**config.mk**
```make
export PLATFORM = asap7
export DESIGN_NAME = div3_share_ctrl
export DESIGN_NICKNAME = d
export VERILOG_FILES = /design/src/rtl/div3_share_ctrl.sv
export SDC_FILE = /design/constraint.sdc
export NUM_CORES = 1
export LEC_CHECK = 0
export BUFFER_PORTS_ARGS = -buffer_cell BUFx2_ASAP7_75t_R
export CELL_PAD_IN_SITES_DETAIL_PLACEMENT = 2
export CELL_PAD_IN_SITES_GLOBAL_PLACEMENT = 2
export CORE_AREA = 1 1 13.5 13.7
export CORNER = WC
export CTS_CLUSTER_DIAMETER = 20
export DETAILED_ROUTE_END_ITERATION = 12
export DIE_AREA = 0 0 14.5 14.7
export HOLD_SLACK_MARGIN = 8.0
export PLACE_DENSITY = 0.79
export REMOVE_ABC_BUFFERS = 1
export SLEW_MARGIN = 5
export SYNTH_ARGS = -nofsm -noshare
export SYNTH_HDL_FRONTEND = slang
export SYNTH_SLANG_ARGS = --single-unit
```
**constraint.sdc**
```tcl
# times in ps, capacitances in fF
create_clock -name clk -period 465 [get_ports clk]
set_input_delay 0 -clock clk [delete_from_list [all_inputs] [get_ports clk]]
set_output_delay 0 -clock clk [all_outputs]
set_load 1 [all_outputs]
```
**src/rtl/div3_share_ctrl.sv**
```systemverilog
// div3_share_ctrl: round-robin arbiter sharing one
// divide_by_three unit, with timeout watchdog.
module div3_share_ctrl #(
  parameter int  NUM_REQ   = 4,
  parameter int  DATAWIDTH = 16,
  parameter int  TIMEOUT   = 64,
  localparam int ID_W      = $clog2(NUM_REQ)
) (
  input  logic                         clk,
  input  logic                         rst_n,
  input  logic [NUM_REQ-1:0]           req_vld,
  input  logic [NUM_REQ*DATAWIDTH-1:0] req_data,
  output logic [NUM_REQ-1:0]           req_rdy,
  output logic                         div_vld_in,
  output logic [DATAWIDTH-1:0]         div_data_in,
  input  logic                         div_vld_out,
  input  logic [DATAWIDTH-1:0]         div_quotient,
  input  logic [1:0]                   div_reminder,
  output logic                         rsp_vld,
  input  logic                         rsp_rdy,
  output logic [ID_W-1:0]              rsp_id,
  output logic [DATAWIDTH-1:0]         rsp_quotient,
  output logic [1:0]                   rsp_reminder,
  output logic                         rsp_err,
  output logic                         busy
);

  localparam int CNT_W = $clog2(TIMEOUT);
  localparam logic [CNT_W-1:0] TO_LAST =
    CNT_W'(TIMEOUT - 2);

  typedef enum logic [1:0] {
    IDLE, ISSUE, WAIT, RESP
  } state_t;

  state_t                 state;
  state_t                 state_nx;
  logic [ID_W-1:0]        last_grant;
  logic [ID_W-1:0]        id_q;
  logic [CNT_W-1:0]       cnt;
  logic [NUM_REQ-1:0]     grant;
  logic [ID_W-1:0]        grant_id;
  logic [ID_W-1:0]        pos;
  logic                   found;
  logic                   accept;
  logic                   hit;
  logic                   expire;
  logic                   rsp_fire;
  logic [DATAWIDTH-1:0]   req_arr [NUM_REQ];

  for (genvar g = 0; g < NUM_REQ; g++) begin : g_unpack
    assign req_arr[g] = req_data[g*DATAWIDTH +: DATAWIDTH];
  end

  // First valid requester after last_grant, with wrap
  always_comb begin
    grant    = '0;
    grant_id = '0;
    pos      = '0;
    found    = 1'b0;
    for (int k = 1; k <= NUM_REQ; k++) begin
      pos = ID_W'((int'(last_grant) + k) % NUM_REQ);
      if (!found && req_vld[pos]) begin
        found       = 1'b1;
        grant_id    = pos;
        grant[pos]  = 1'b1;
      end
    end
  end

  // State register
  always_ff @(posedge clk) begin
    if (!rst_n) state <= IDLE;
    else        state <= state_nx;
  end

  // Next-state logic
  always_comb begin
    state_nx = state;
    unique case (state)
      IDLE:  if (found) state_nx = ISSUE;
      ISSUE: state_nx = WAIT;
      WAIT:  if (hit || expire) state_nx = RESP;
      RESP:  if (rsp_fire) state_nx = IDLE;
      default: state_nx = IDLE;
    endcase
  end

  // Per-state strobes; req_rdy is the only comb output
  always_comb begin
    req_rdy  = '0;
    accept   = 1'b0;
    hit      = 1'b0;
    expire   = 1'b0;
    rsp_fire = 1'b0;
    unique case (state)
      IDLE: begin
        req_rdy = rst_n ? grant : '0;
        accept  = found;
      end
      WAIT: begin
        hit    = div_vld_out;
        expire = (cnt == TO_LAST);
      end
      RESP: rsp_fire = rsp_rdy;
      default: ;
    endcase
  end

  // Datapath and registered outputs; result beats timeout
  always_ff @(posedge clk) begin
    if (!rst_n) begin
      last_grant   <= ID_W'(NUM_REQ - 1);
      id_q         <= '0;
      cnt          <= '0;
      div_vld_in   <= 1'b0;
      div_data_in  <= '0;
      rsp_vld      <= 1'b0;
      rsp_id       <= '0;
      rsp_quotient <= '0;
      rsp_reminder <= '0;
      rsp_err      <= 1'b0;
      busy         <= 1'b0;
    end else begin
      div_vld_in <= accept;
      if (accept) begin
        div_data_in <= req_arr[grant_id];
        id_q        <= grant_id;
      end
      if (state == ISSUE)     cnt <= '0;
      else if (state == WAIT) cnt <= cnt + CNT_W'(1);
      if (hit) begin
        rsp_id       <= id_q;
        rsp_quotient <= div_quotient;
        rsp_reminder <= div_reminder;
        rsp_err      <= 1'b0;
      end else if (expire) begin
        rsp_id       <= id_q;
        rsp_quotient <= '0;
        rsp_reminder <= '0;
        rsp_err      <= 1'b1;
      end
      rsp_vld <= (state_nx == RESP);
      busy    <= (state_nx != IDLE);
      if (rsp_fire) last_grant <= id_q;
    end
  end

endmodule

```
# Word-level counts from Yosys, hierarchy flattened
# Cells that the tools add are included.
# word_totals
output_inout_bits	44
input_bits	90
mem_count	0
latch_bits	0
wordCells	99
register_bits	52
mem_bits_rw	0
romBits	0
# classes
muxes	47
n_mul	0
n_eq_ne	5
magnitude_cmp	9
n_reduce_logical	16
shifts	0
n_bitwise	5
addsub	5
div_mod_pow	0
# op_table
op	count
2-to-1 mux 16 bit	4
binary-select mux 16 bit (select 2 bit)	1
2-to-1 mux 4 bit	6
2-to-1 mux 2 bit	11
2-to-1 mux 1 bit	16
< comparator 2 x 3 -> 1 bit (second input constant)	4
OR 4 bit	3
binary-select mux 1 bit (select 2 bit)	4
demux 1 bit (select 2 bit)	4
>= comparator 2 x 1 -> 1 bit (second input constant)	4
case mux 2 bit (4 select lines)	1
logical AND 1 bit	7
adder 6 x 1 -> 6 bit (second input constant)	1
== test 2 bit (second input constant)	3
== test 6 bit (second input constant)	1
adder 2 x 1 -> 2 bit (second input constant)	2
adder 2 bit (second input constant)	2
nonzero test 2 bit	2
OR reduction 2 bit	2
>= comparator 3 bit (second input constant)	1
logical NOT 1 bit	3
NOT 2 -> 3 bit	1
== test 2 x 1 -> 1 bit (second input constant)	1
logical NOT 2 bit	1
2 further kinds	2

# Depth between registers and ports, before layout
# Gate-level depths: netlist of the first run.
# depth
word_depth	17
depth_mapped	9
mapped_depth_nobuf	6

# Least setup slack after synthesis of the first run
# No wires, ideal clock.
# synth_timing
path_kind	register -> register
startpoint	register last_grant[1]
endpoint	register div_data_in[0]
path_slack_ps	56.8
n_path_buf	2
setup_ps	29.4
arrival_ps	378.8
period_less_slack_ps	408.2
stages_incl_launch_ff	9
required_ps	435.6
cell_sequence	DFFHQNx1 > BUFx6f > AND2x4 > AO21x2 > AOI21x1 > BUFx6f > AND3x1 > OA21x2 > AO221x2
# synth_via
elab_chain_cells	17
word_cells_on_any_way	31
classes_between	add/sub: 4; mux: 20; bitwise: 1; reduce/logical: 6
# synth_lines
item	line	text
start: declaration	38	logic [ID_W-1:0] last_grant;
start signal: assignment	113	last_grant <= ID_W'(NUM_REQ - 1);
start signal: assignment	145	if (rsp_fire) last_grant <= id_q;
adder 2 x 1 -> 2 bit	62	pos = ID_W'((int'(last_grant) + k) % NUM_REQ);
binary-select mux 1 bit (select 2 bit)	63	if (!found && req_vld[pos]) begin
2-to-1 mux 1 bit (implied by the code)	63	
2-to-1 mux 1 bit	63	
logical NOT 1 bit	63	
logical AND 1 bit	63	
2-to-1 mux 1 bit	63	
logical NOT 1 bit	63	
logical AND 1 bit	63	
2-to-1 mux 1 bit	63	
logical NOT 1 bit	63	
logical AND 1 bit	63	
2-to-1 mux 2 bit	63	
NOT 2 -> 3 bit (implied by the code)	127	div_data_in <= req_arr[grant_id];
binary-select mux 16 bit (select 2 bit)	127	
2-to-1 mux 16 bit (implied by the code) (2 in a row)	127	
end signal: assignment	127	
end: declaration	15	output logic [DATAWIDTH-1:0] div_data_in,
# Several ways; a longest one is shown, not always the timed one. The select of a mux whose other input is x is not followed.
# A chain may end at the register's enable or synchronous reset.

# Worst setup path in the final report of the first run
# layout_timing
startpoint	register last_grant[1]
endpoint	register div_data_in[2]
# The elaborated chain is that of the path after synthesis.

==> impl_metrics.env, run 1 <==
export IMPL_layout_drive_gt1_share=0.605
export IMPL_num_vias=4779
export IMPL_drcViolationCount=0
export IMPL_pin_count=134
export IMPL_maxSlewViolCount=0
export IMPL_startpoint="last_grant[1]"
export IMPL_design_area_um2=68.2
export IMPL_ys_top_cells_by_count="DFFHQNx1, INVx1, AND2x2, AND3x1, AO21x1"
export IMPL_syn_avg_cell_area_um2=0.122
export IMPL_worstSetupPathType="reg -> reg"
export IMPL_maxSlewHeadroom=0.551
export IMPL_synth_area_top_cells="DFFHQNx1, AND2x2, AND3x1, AO22x1, AOI211x1"
export IMPL_cts_made_buffers=5
export IMPL_numClockSinks=52
export IMPL_synth_xor_area_frac=0.00701
export IMPL_cts_buffer_depth=2
export IMPL_grt_total_usage=0.0990
export IMPL_synthArstFlopShare=0
export IMPL_worst_path_max_fanout=27
export IMPL_ys_types=31
export IMPL_die_area_um2=213
export IMPL_min_period_ps=451
export IMPL_die_w_um=14.5
export IMPL_n_antenna_cell=0
export IMPL_syn_to_final_growth_pct=49.1
export IMPL_worstReg2RegEnd="div_data_in[2]"
export IMPL_netlist_area_um2=45.8
export IMPL_dr_pass1_iters=3
export IMPL_seq_area_frac_synth=0.331
export IMPL_setup_tns_final_ps=0
export IMPL_routabilityCongestion=0.546
export IMPL_p_leak_uw=0.852
export IMPL_wl_per_cell_um=2.59
export IMPL_r2r_cells=7
export IMPL_yosysTopAreaCell="DFFHQNx1"
export IMPL_powerDensity_mw_per_mm2=4890
export IMPL_clock_skew_ps=5.69
export IMPL_synth_comb_area_leader="compound AO/OA/AOI/OAI gates"
export IMPL_outcome="finished clean"
export IMPL_path_clk_slew_ps=49
export IMPL_grt_overflow_total=0
export IMPL_grt_start_max_net_pins=28
export IMPL_synth_simple_gate_area_frac=0.255
export IMPL_via_per_inst=6.50
export IMPL_cts_max_level=2
export IMPL_cap_violations=0
export IMPL_crit_top_cell="AO21x1"
export IMPL_row_count=46
export IMPL_clock_latency_ps=88
export IMPL_synth_top_area_frac=0.331
export IMPL_required_ps=532
export IMPL_yosysWarnings=1
export IMPL_end_kind="flop"
export IMPL_port_buffers=133
export IMPL_ys_flop_type="DFFHQNx1"
export IMPL_synth_cells=375
export IMPL_irDropWorstVdd_v=0.00147
export IMPL_synthAdderAreaFrac=0
export IMPL_pre_cts_slack_ps=-8.99
export IMPL_nNetsFinal=732
export IMPL_grt_pass1_vias=4780
export IMPL_power_uw=334
export IMPL_start_util=0.295
export IMPL_hold_ws_ps=7.15
export IMPL_synth_compound_area_share=0.290
export IMPL_r2r_slack_ps=14
export IMPL_max_freq_mhz=2220
export IMPL_hold_class="in -> reg"
export IMPL_place_detailed_hpwl_um=1090
export IMPL_totalWireLength_um=1900
export IMPL_ys_seq_elements=52
export IMPL_startpoint_type="flop"
export IMPL_core_area_um2=155
export IMPL_drt_initial_drc_count=76
export IMPL_die_h_um=14.7
export IMPL_slowest_stage="DFFHQNx1"
export IMPL_critical_path_max_stage_delay_ps=111
export IMPL_postPlaceCellArea_um2=56.5
export IMPL_worstMarginPinSlew_ps=144
export IMPL_worst_slack_ps=14.2
export IMPL_r2r_start="last_grant[1]"
export IMPL_cts_tree="done"
export IMPL_crit_arrival_ps=518
export IMPL_antenna_left=0
export IMPL_crit_path_end="div_data_in[2]"
export IMPL_grt_pass1_wl_um=2630
export IMPL_finalHoldViolations=0
export IMPL_timing_final_crit_share=0.969
export IMPL_worstPathCellList="INVx4 > AO21x1 > AO21x1 > BUFx3 > AND3x1 > OA21x2 > AO221x2"
export IMPL_root_buffer="BUFx4"
export IMPL_finalSetupViolCount=0
cell type report:
cell class | instances | area [um^2]
inverter | 56 | 2.54
multi-input combinational | 237 | 25.3
sequential | 52 | 15.2
timing repair buffer | 290 | 21.3
fill | 1090 | 86.7
clock buffer | 7 | 1.15
clock inverter | 1 | 0.0729
tap | 92 | 2.68
state kept, by name, indices dropped and copies added (netlist names), 2 cells and up:
signal        flops
cnt               6
div_data_in      16
id_q              2
last_grant        2
rsp_id            2
rsp_quotient     16
rsp_reminder      2
state             2
stage by stage:
step,utilization,std cells
global route,0.440,735
floorplan,-,345
finish,0.440,735
global placement,0.364,585
CTS,0.429,713
detailed placement,0.364,585
repair_timing:
item,in CTS,in global routing
setup buffers,0,11
hold buffers,120,11
pin swaps,0,1
resized for setup,1,4
endpoints found under the hold margin,44,9
endpoints found under the setup margin,6,14
placed cells by master (no fill, tap or decap), types with 3 or more instances in the layout:
| master | instances |
|---|---|
| INVx1 | 52 |
| OR3x1 | 3 |
| OA211x2 | 9 |
| OA21x2 | 21 |
| AO32x1 | 8 |
| OR2x2 | 3 |
| NOR3x1 | 7 |
| AND2x2 | 42 |
| BUFx3 | 7 |
| OAI21x1 | 3 |
| DFFHQNx1 | 52 |
| AO22x1 | 19 |
| NOR2x1 | 7 |
| INVx2 | 3 |
| AOI21x1 | 4 |
| AND3x1 | 40 |
| AO221x1 | 5 |
| AO221x2 | 5 |
| AO21x1 | 22 |
| NAND2x1 | 14 |
| BUFx4 | 5 |
| OR4x1 | 4 |
| BUFx2 | 282 |
| AOI211x1 | 13 |
report_power, final:
part | internal, uW | total, uW | switching [uW]
clock | 40.0 | 77.1 | 37.1
sequential | 123 | 130 | 6.98
combinational | 65.1 | 127 | 61.2
total | 228 | 334 | 105
cell families after synthesis:
| family | after synthesis |
|---|---|
| flip-flops | 52 |
| buffers and inverters | 86 |
| AND/OR/NAND/NOR | 125 |
| XOR/XNOR | 2 |
| AO/OA/AOI/OAI | 110 |
metal layers:
metal / wire (um) / track usage
M4: 146 / 0.0316
M2: 694 / 0.203
M7: 0 / 0
M6: 0 / 0
M5: 68 / 0.0230
M3: 993 / 0.219
how the worst min path moves through the flow:
stage | depth (start not counted) | startpoint | endpoint | slack [ps]
floorplan | 1 | rst_n | last_grant[0] | -7
global placement | 3 | req_data[31] | div_data_in[15] | 48
detailed placement | 3 | req_data[31] | div_data_in[15] | 50
CTS | 4 | req_data[47] | div_data_in[15] | -29
global route | 5 | req_data[47] | div_data_in[15] | 8
finish | 5 | req_data[47] | div_data_in[15] | 7
critical path, delay by kind of cell (launching register included):
family,cells,cell delay (ps)
AOI/OAI and AO/OA,4,159
DFF,1,111
buffers and inverters,2,101
and+or+nand+nor,1,55
Note: power is estimated with default switching activity, not from simulation.
==> run 2, diff against run 1 <==
--- a/config.mk
+++ b/config.mk
@@ -8,13 +8,13 @@
 export BUFFER_PORTS_ARGS = -buffer_cell BUFx2_ASAP7_75t_R
 export CELL_PAD_IN_SITES_DETAIL_PLACEMENT = 2
 export CELL_PAD_IN_SITES_GLOBAL_PLACEMENT = 2
-export CORE_AREA = 1 1 13.5 13.7
+export CORE_AREA = 1 1 14.2 14.4
 export CORNER = WC
 export CTS_CLUSTER_DIAMETER = 20
 export DETAILED_ROUTE_END_ITERATION = 12
-export DIE_AREA = 0 0 14.5 14.7
+export DIE_AREA = 0 0 15.2 15.4
 export HOLD_SLACK_MARGIN = 8.0
-export PLACE_DENSITY = 0.79
+export PLACE_DENSITY = 0.75
 export REMOVE_ABC_BUFFERS = 1
 export SLEW_MARGIN = 5
 export SYNTH_ARGS = -nofsm -noshare
==> constraint.sdc (replaced) <==
# times in ps, capacitances in fF
create_clock -name clk -period 400 [get_ports clk]
set_input_delay 0 -clock clk [delete_from_list [all_inputs] [get_ports clk]]
set_output_delay 0 -clock clk [all_outputs]
set_load 1 [all_outputs]
==> run 2 against run 1 <==
- the run now ends with negative setup slack unresolved
- utilization down 4.3 points
- sequential power up 15%
- clock power down 30%
- wire length down 11%
- critical path type unchanged
- largest power group unchanged
==> impl_metrics.env, run 2 (synthesis results as in run 1) <==
export IMPL_outcome="finished, violations left"
export IMPL_violations="negative setup slack"
export IMPL_r2r_slack_ps=-22
export IMPL_max_freq_mhz=2370
export IMPL_biggestRegsByFlops="div_data_in: 16 flops, rsp_quotient: 16 flops, cnt: 6 flops"
export IMPL_cts_buffer_depth=2
export IMPL_totalWireLength_um=1690
export IMPL_seq_area_um2=15.2
export IMPL_grt_total_usage=0.0855
export IMPL_pin_count=134
export IMPL_finalHoldViolations=0
export IMPL_cts_tree="done"
export IMPL_wirelength_m2_um=656
export IMPL_layout_drive_gt1_share=0.612
export IMPL_final_cells=747
export IMPL_irDropWorstVdd_v=0.00152
export IMPL_crit_arrival_ps=485
export IMPL_pre_cts_slack_ps=-43.7
export IMPL_clock_skew_ps=5.52
export IMPL_die_area_um2=234
export IMPL_min_path_cells=4
export IMPL_place_inst=606
export IMPL_numClockSinks=52
export IMPL_dr_pass1_iters=6
export IMPL_end_kind="flop"
export IMPL_core_area_um2=174
export IMPL_layout_commonest_cell="BUFx2"
export IMPL_die_h_um=15.4
export IMPL_final_core_util=0.397
export IMPL_drt_initial_drc_count=81
export IMPL_hp_start="req_data[55]"
export IMPL_grt_pass1_wl_um=2570
export IMPL_cap_violations=0
export IMPL_place_detailed_hpwl_um=1090
export IMPL_cts_made_buffers=5
export IMPL_timing_final_crit_share=1.06
export IMPL_drcViolationCount=0
export IMPL_rsz0062_at_grt="true"
export IMPL_grt_start_max_net_pins=49
export IMPL_worstSetupPathType="reg -> reg"
export IMPL_fillers=1166
export IMPL_worstReg2RegEnd="div_data_in[15]"
export IMPL_p_leak_uw=0.880
export IMPL_die_w_um=15.2
export IMPL_path_clk_slew_ps=42
export IMPL_m3_length_um=837
export IMPL_powerDensity_mw_per_mm2=5120
export IMPL_nNetsFinal=741
export IMPL_worst_path_max_fanout=10
export IMPL_grt_overflow_total=0
export IMPL_maxSlewHeadroom=0.548
export IMPL_finalSetupViolCount=17
export IMPL_startpoint_type="flop"
export IMPL_num_vias=4622
export IMPL_r2r_start="last_grant[1]"
export IMPL_required_ps=462
export IMPL_root_buffer="BUFx4"
export IMPL_wl_per_cell_um=2.26
export IMPL_wl_m4_um=116
export IMPL_hold_class="in -> reg"
export IMPL_syn_to_final_growth_pct=50.6
export IMPL_via_per_inst=6.19
export IMPL_worstMarginPinSlew_ps=145
export IMPL_routabilityCongestion=0.546
export IMPL_cts_max_level=2
export IMPL_worst_slack_ps=-22.5
export IMPL_grt_pass1_vias=4823
export IMPL_start_util=0.264
export IMPL_layout_common_cells="BUFx2, DFFHQNx1, INVx1"
export IMPL_min_to="div_data_in[7]"
export IMPL_n_antenna_cell=0
export IMPL_antenna_left=0
export IMPL_clock_latency_ps=84
export IMPL_row_count=49
export IMPL_multi_input_area_um2=25.5
export IMPL_maxSlewViolCount=0
export IMPL_port_buffers=133
export IMPL_min_period_ps=422
export IMPL_r2r_cells=8
run 2: critical path: stages, from the launching register on:
cell	delay (ps)
DFFHQNx1	100
BUFx3	42
INVx4	13
AO21x1	36
AO21x2	48
NAND2x2	44
BUFx6f	47
AOI211x1	38
NOR3x1	30
run 2: layout make-up:
| type | count | area share |
|---|---|---|
| clock buffers | 5 | 0.00740 |
| inverters | 56 | 0.0370 |
| multi-input cells | 238 | 0.370 |
| flip-flops and latches | 52 | 0.220 |
| well taps | 98 | 0.0415 |
| repair buffers | 298 | 0.324 |
run 2: timing repair:
action	in CTS	in global routing
pin swaps	14	13
gates resized for setup	8	8
hold endpoints to repair	39	3
setup endpoints to repair	19	43
hold buffers	122	3
setup buffers	4	7
cloned	1	0
run 2: metrics by stage:
step	hold slack [ps]	setup TNS [ps]	cell area, um^2	power [uW]
6_report	9.64	-249	68.9	353
5_1_grt	8.08	-473	68.9	365
4_1_cts	8.45	-170	68.1	349
3_5_place_dp	50.4	-541	58.1	280
3_3_place_gp	48.2	-407	58.1	279
2_1_floorplan	-6.74	-2713	43.0	232
run 2: how the worst max path moves through the flow:
| stage | cells after the start | start | to | slack (ps) |
|---|---|---|---|---|
| after floorplan | 6 | last_grant[1] | div_data_in[0] | -147 |
| final | 8 | last_grant[1] | div_data_in[15] | -22 |
| after global placement | 8 | last_grant[1] | div_data_in[15] | -33 |
| after detailed placement | 8 | last_grant[1] | div_data_in[5] | -44 |
| after CTS | 8 | last_grant[1] | div_data_in[5] | -16 |
| after global routing | 8 | last_grant[1] | div_data_in[15] | -37 |
run 2: power breakdown:
part	total [uW]	switching, uW	internal, uW
Combinational	149	69.1	79.2
Clock	54.3	36.3	17.9
Sequential	150	6.69	143
Total	353	112	240
run 2: per-layer routing:
metal,up-vias,GRT usage,part of all wire
M6,0,0,0
M4,72,0.0248,0.069
M3,225,0.182,0.50
M1,1838,-,-
M2,2487,0.180,0.39
M5,0,0.0261,0.044
M7,-,0,0
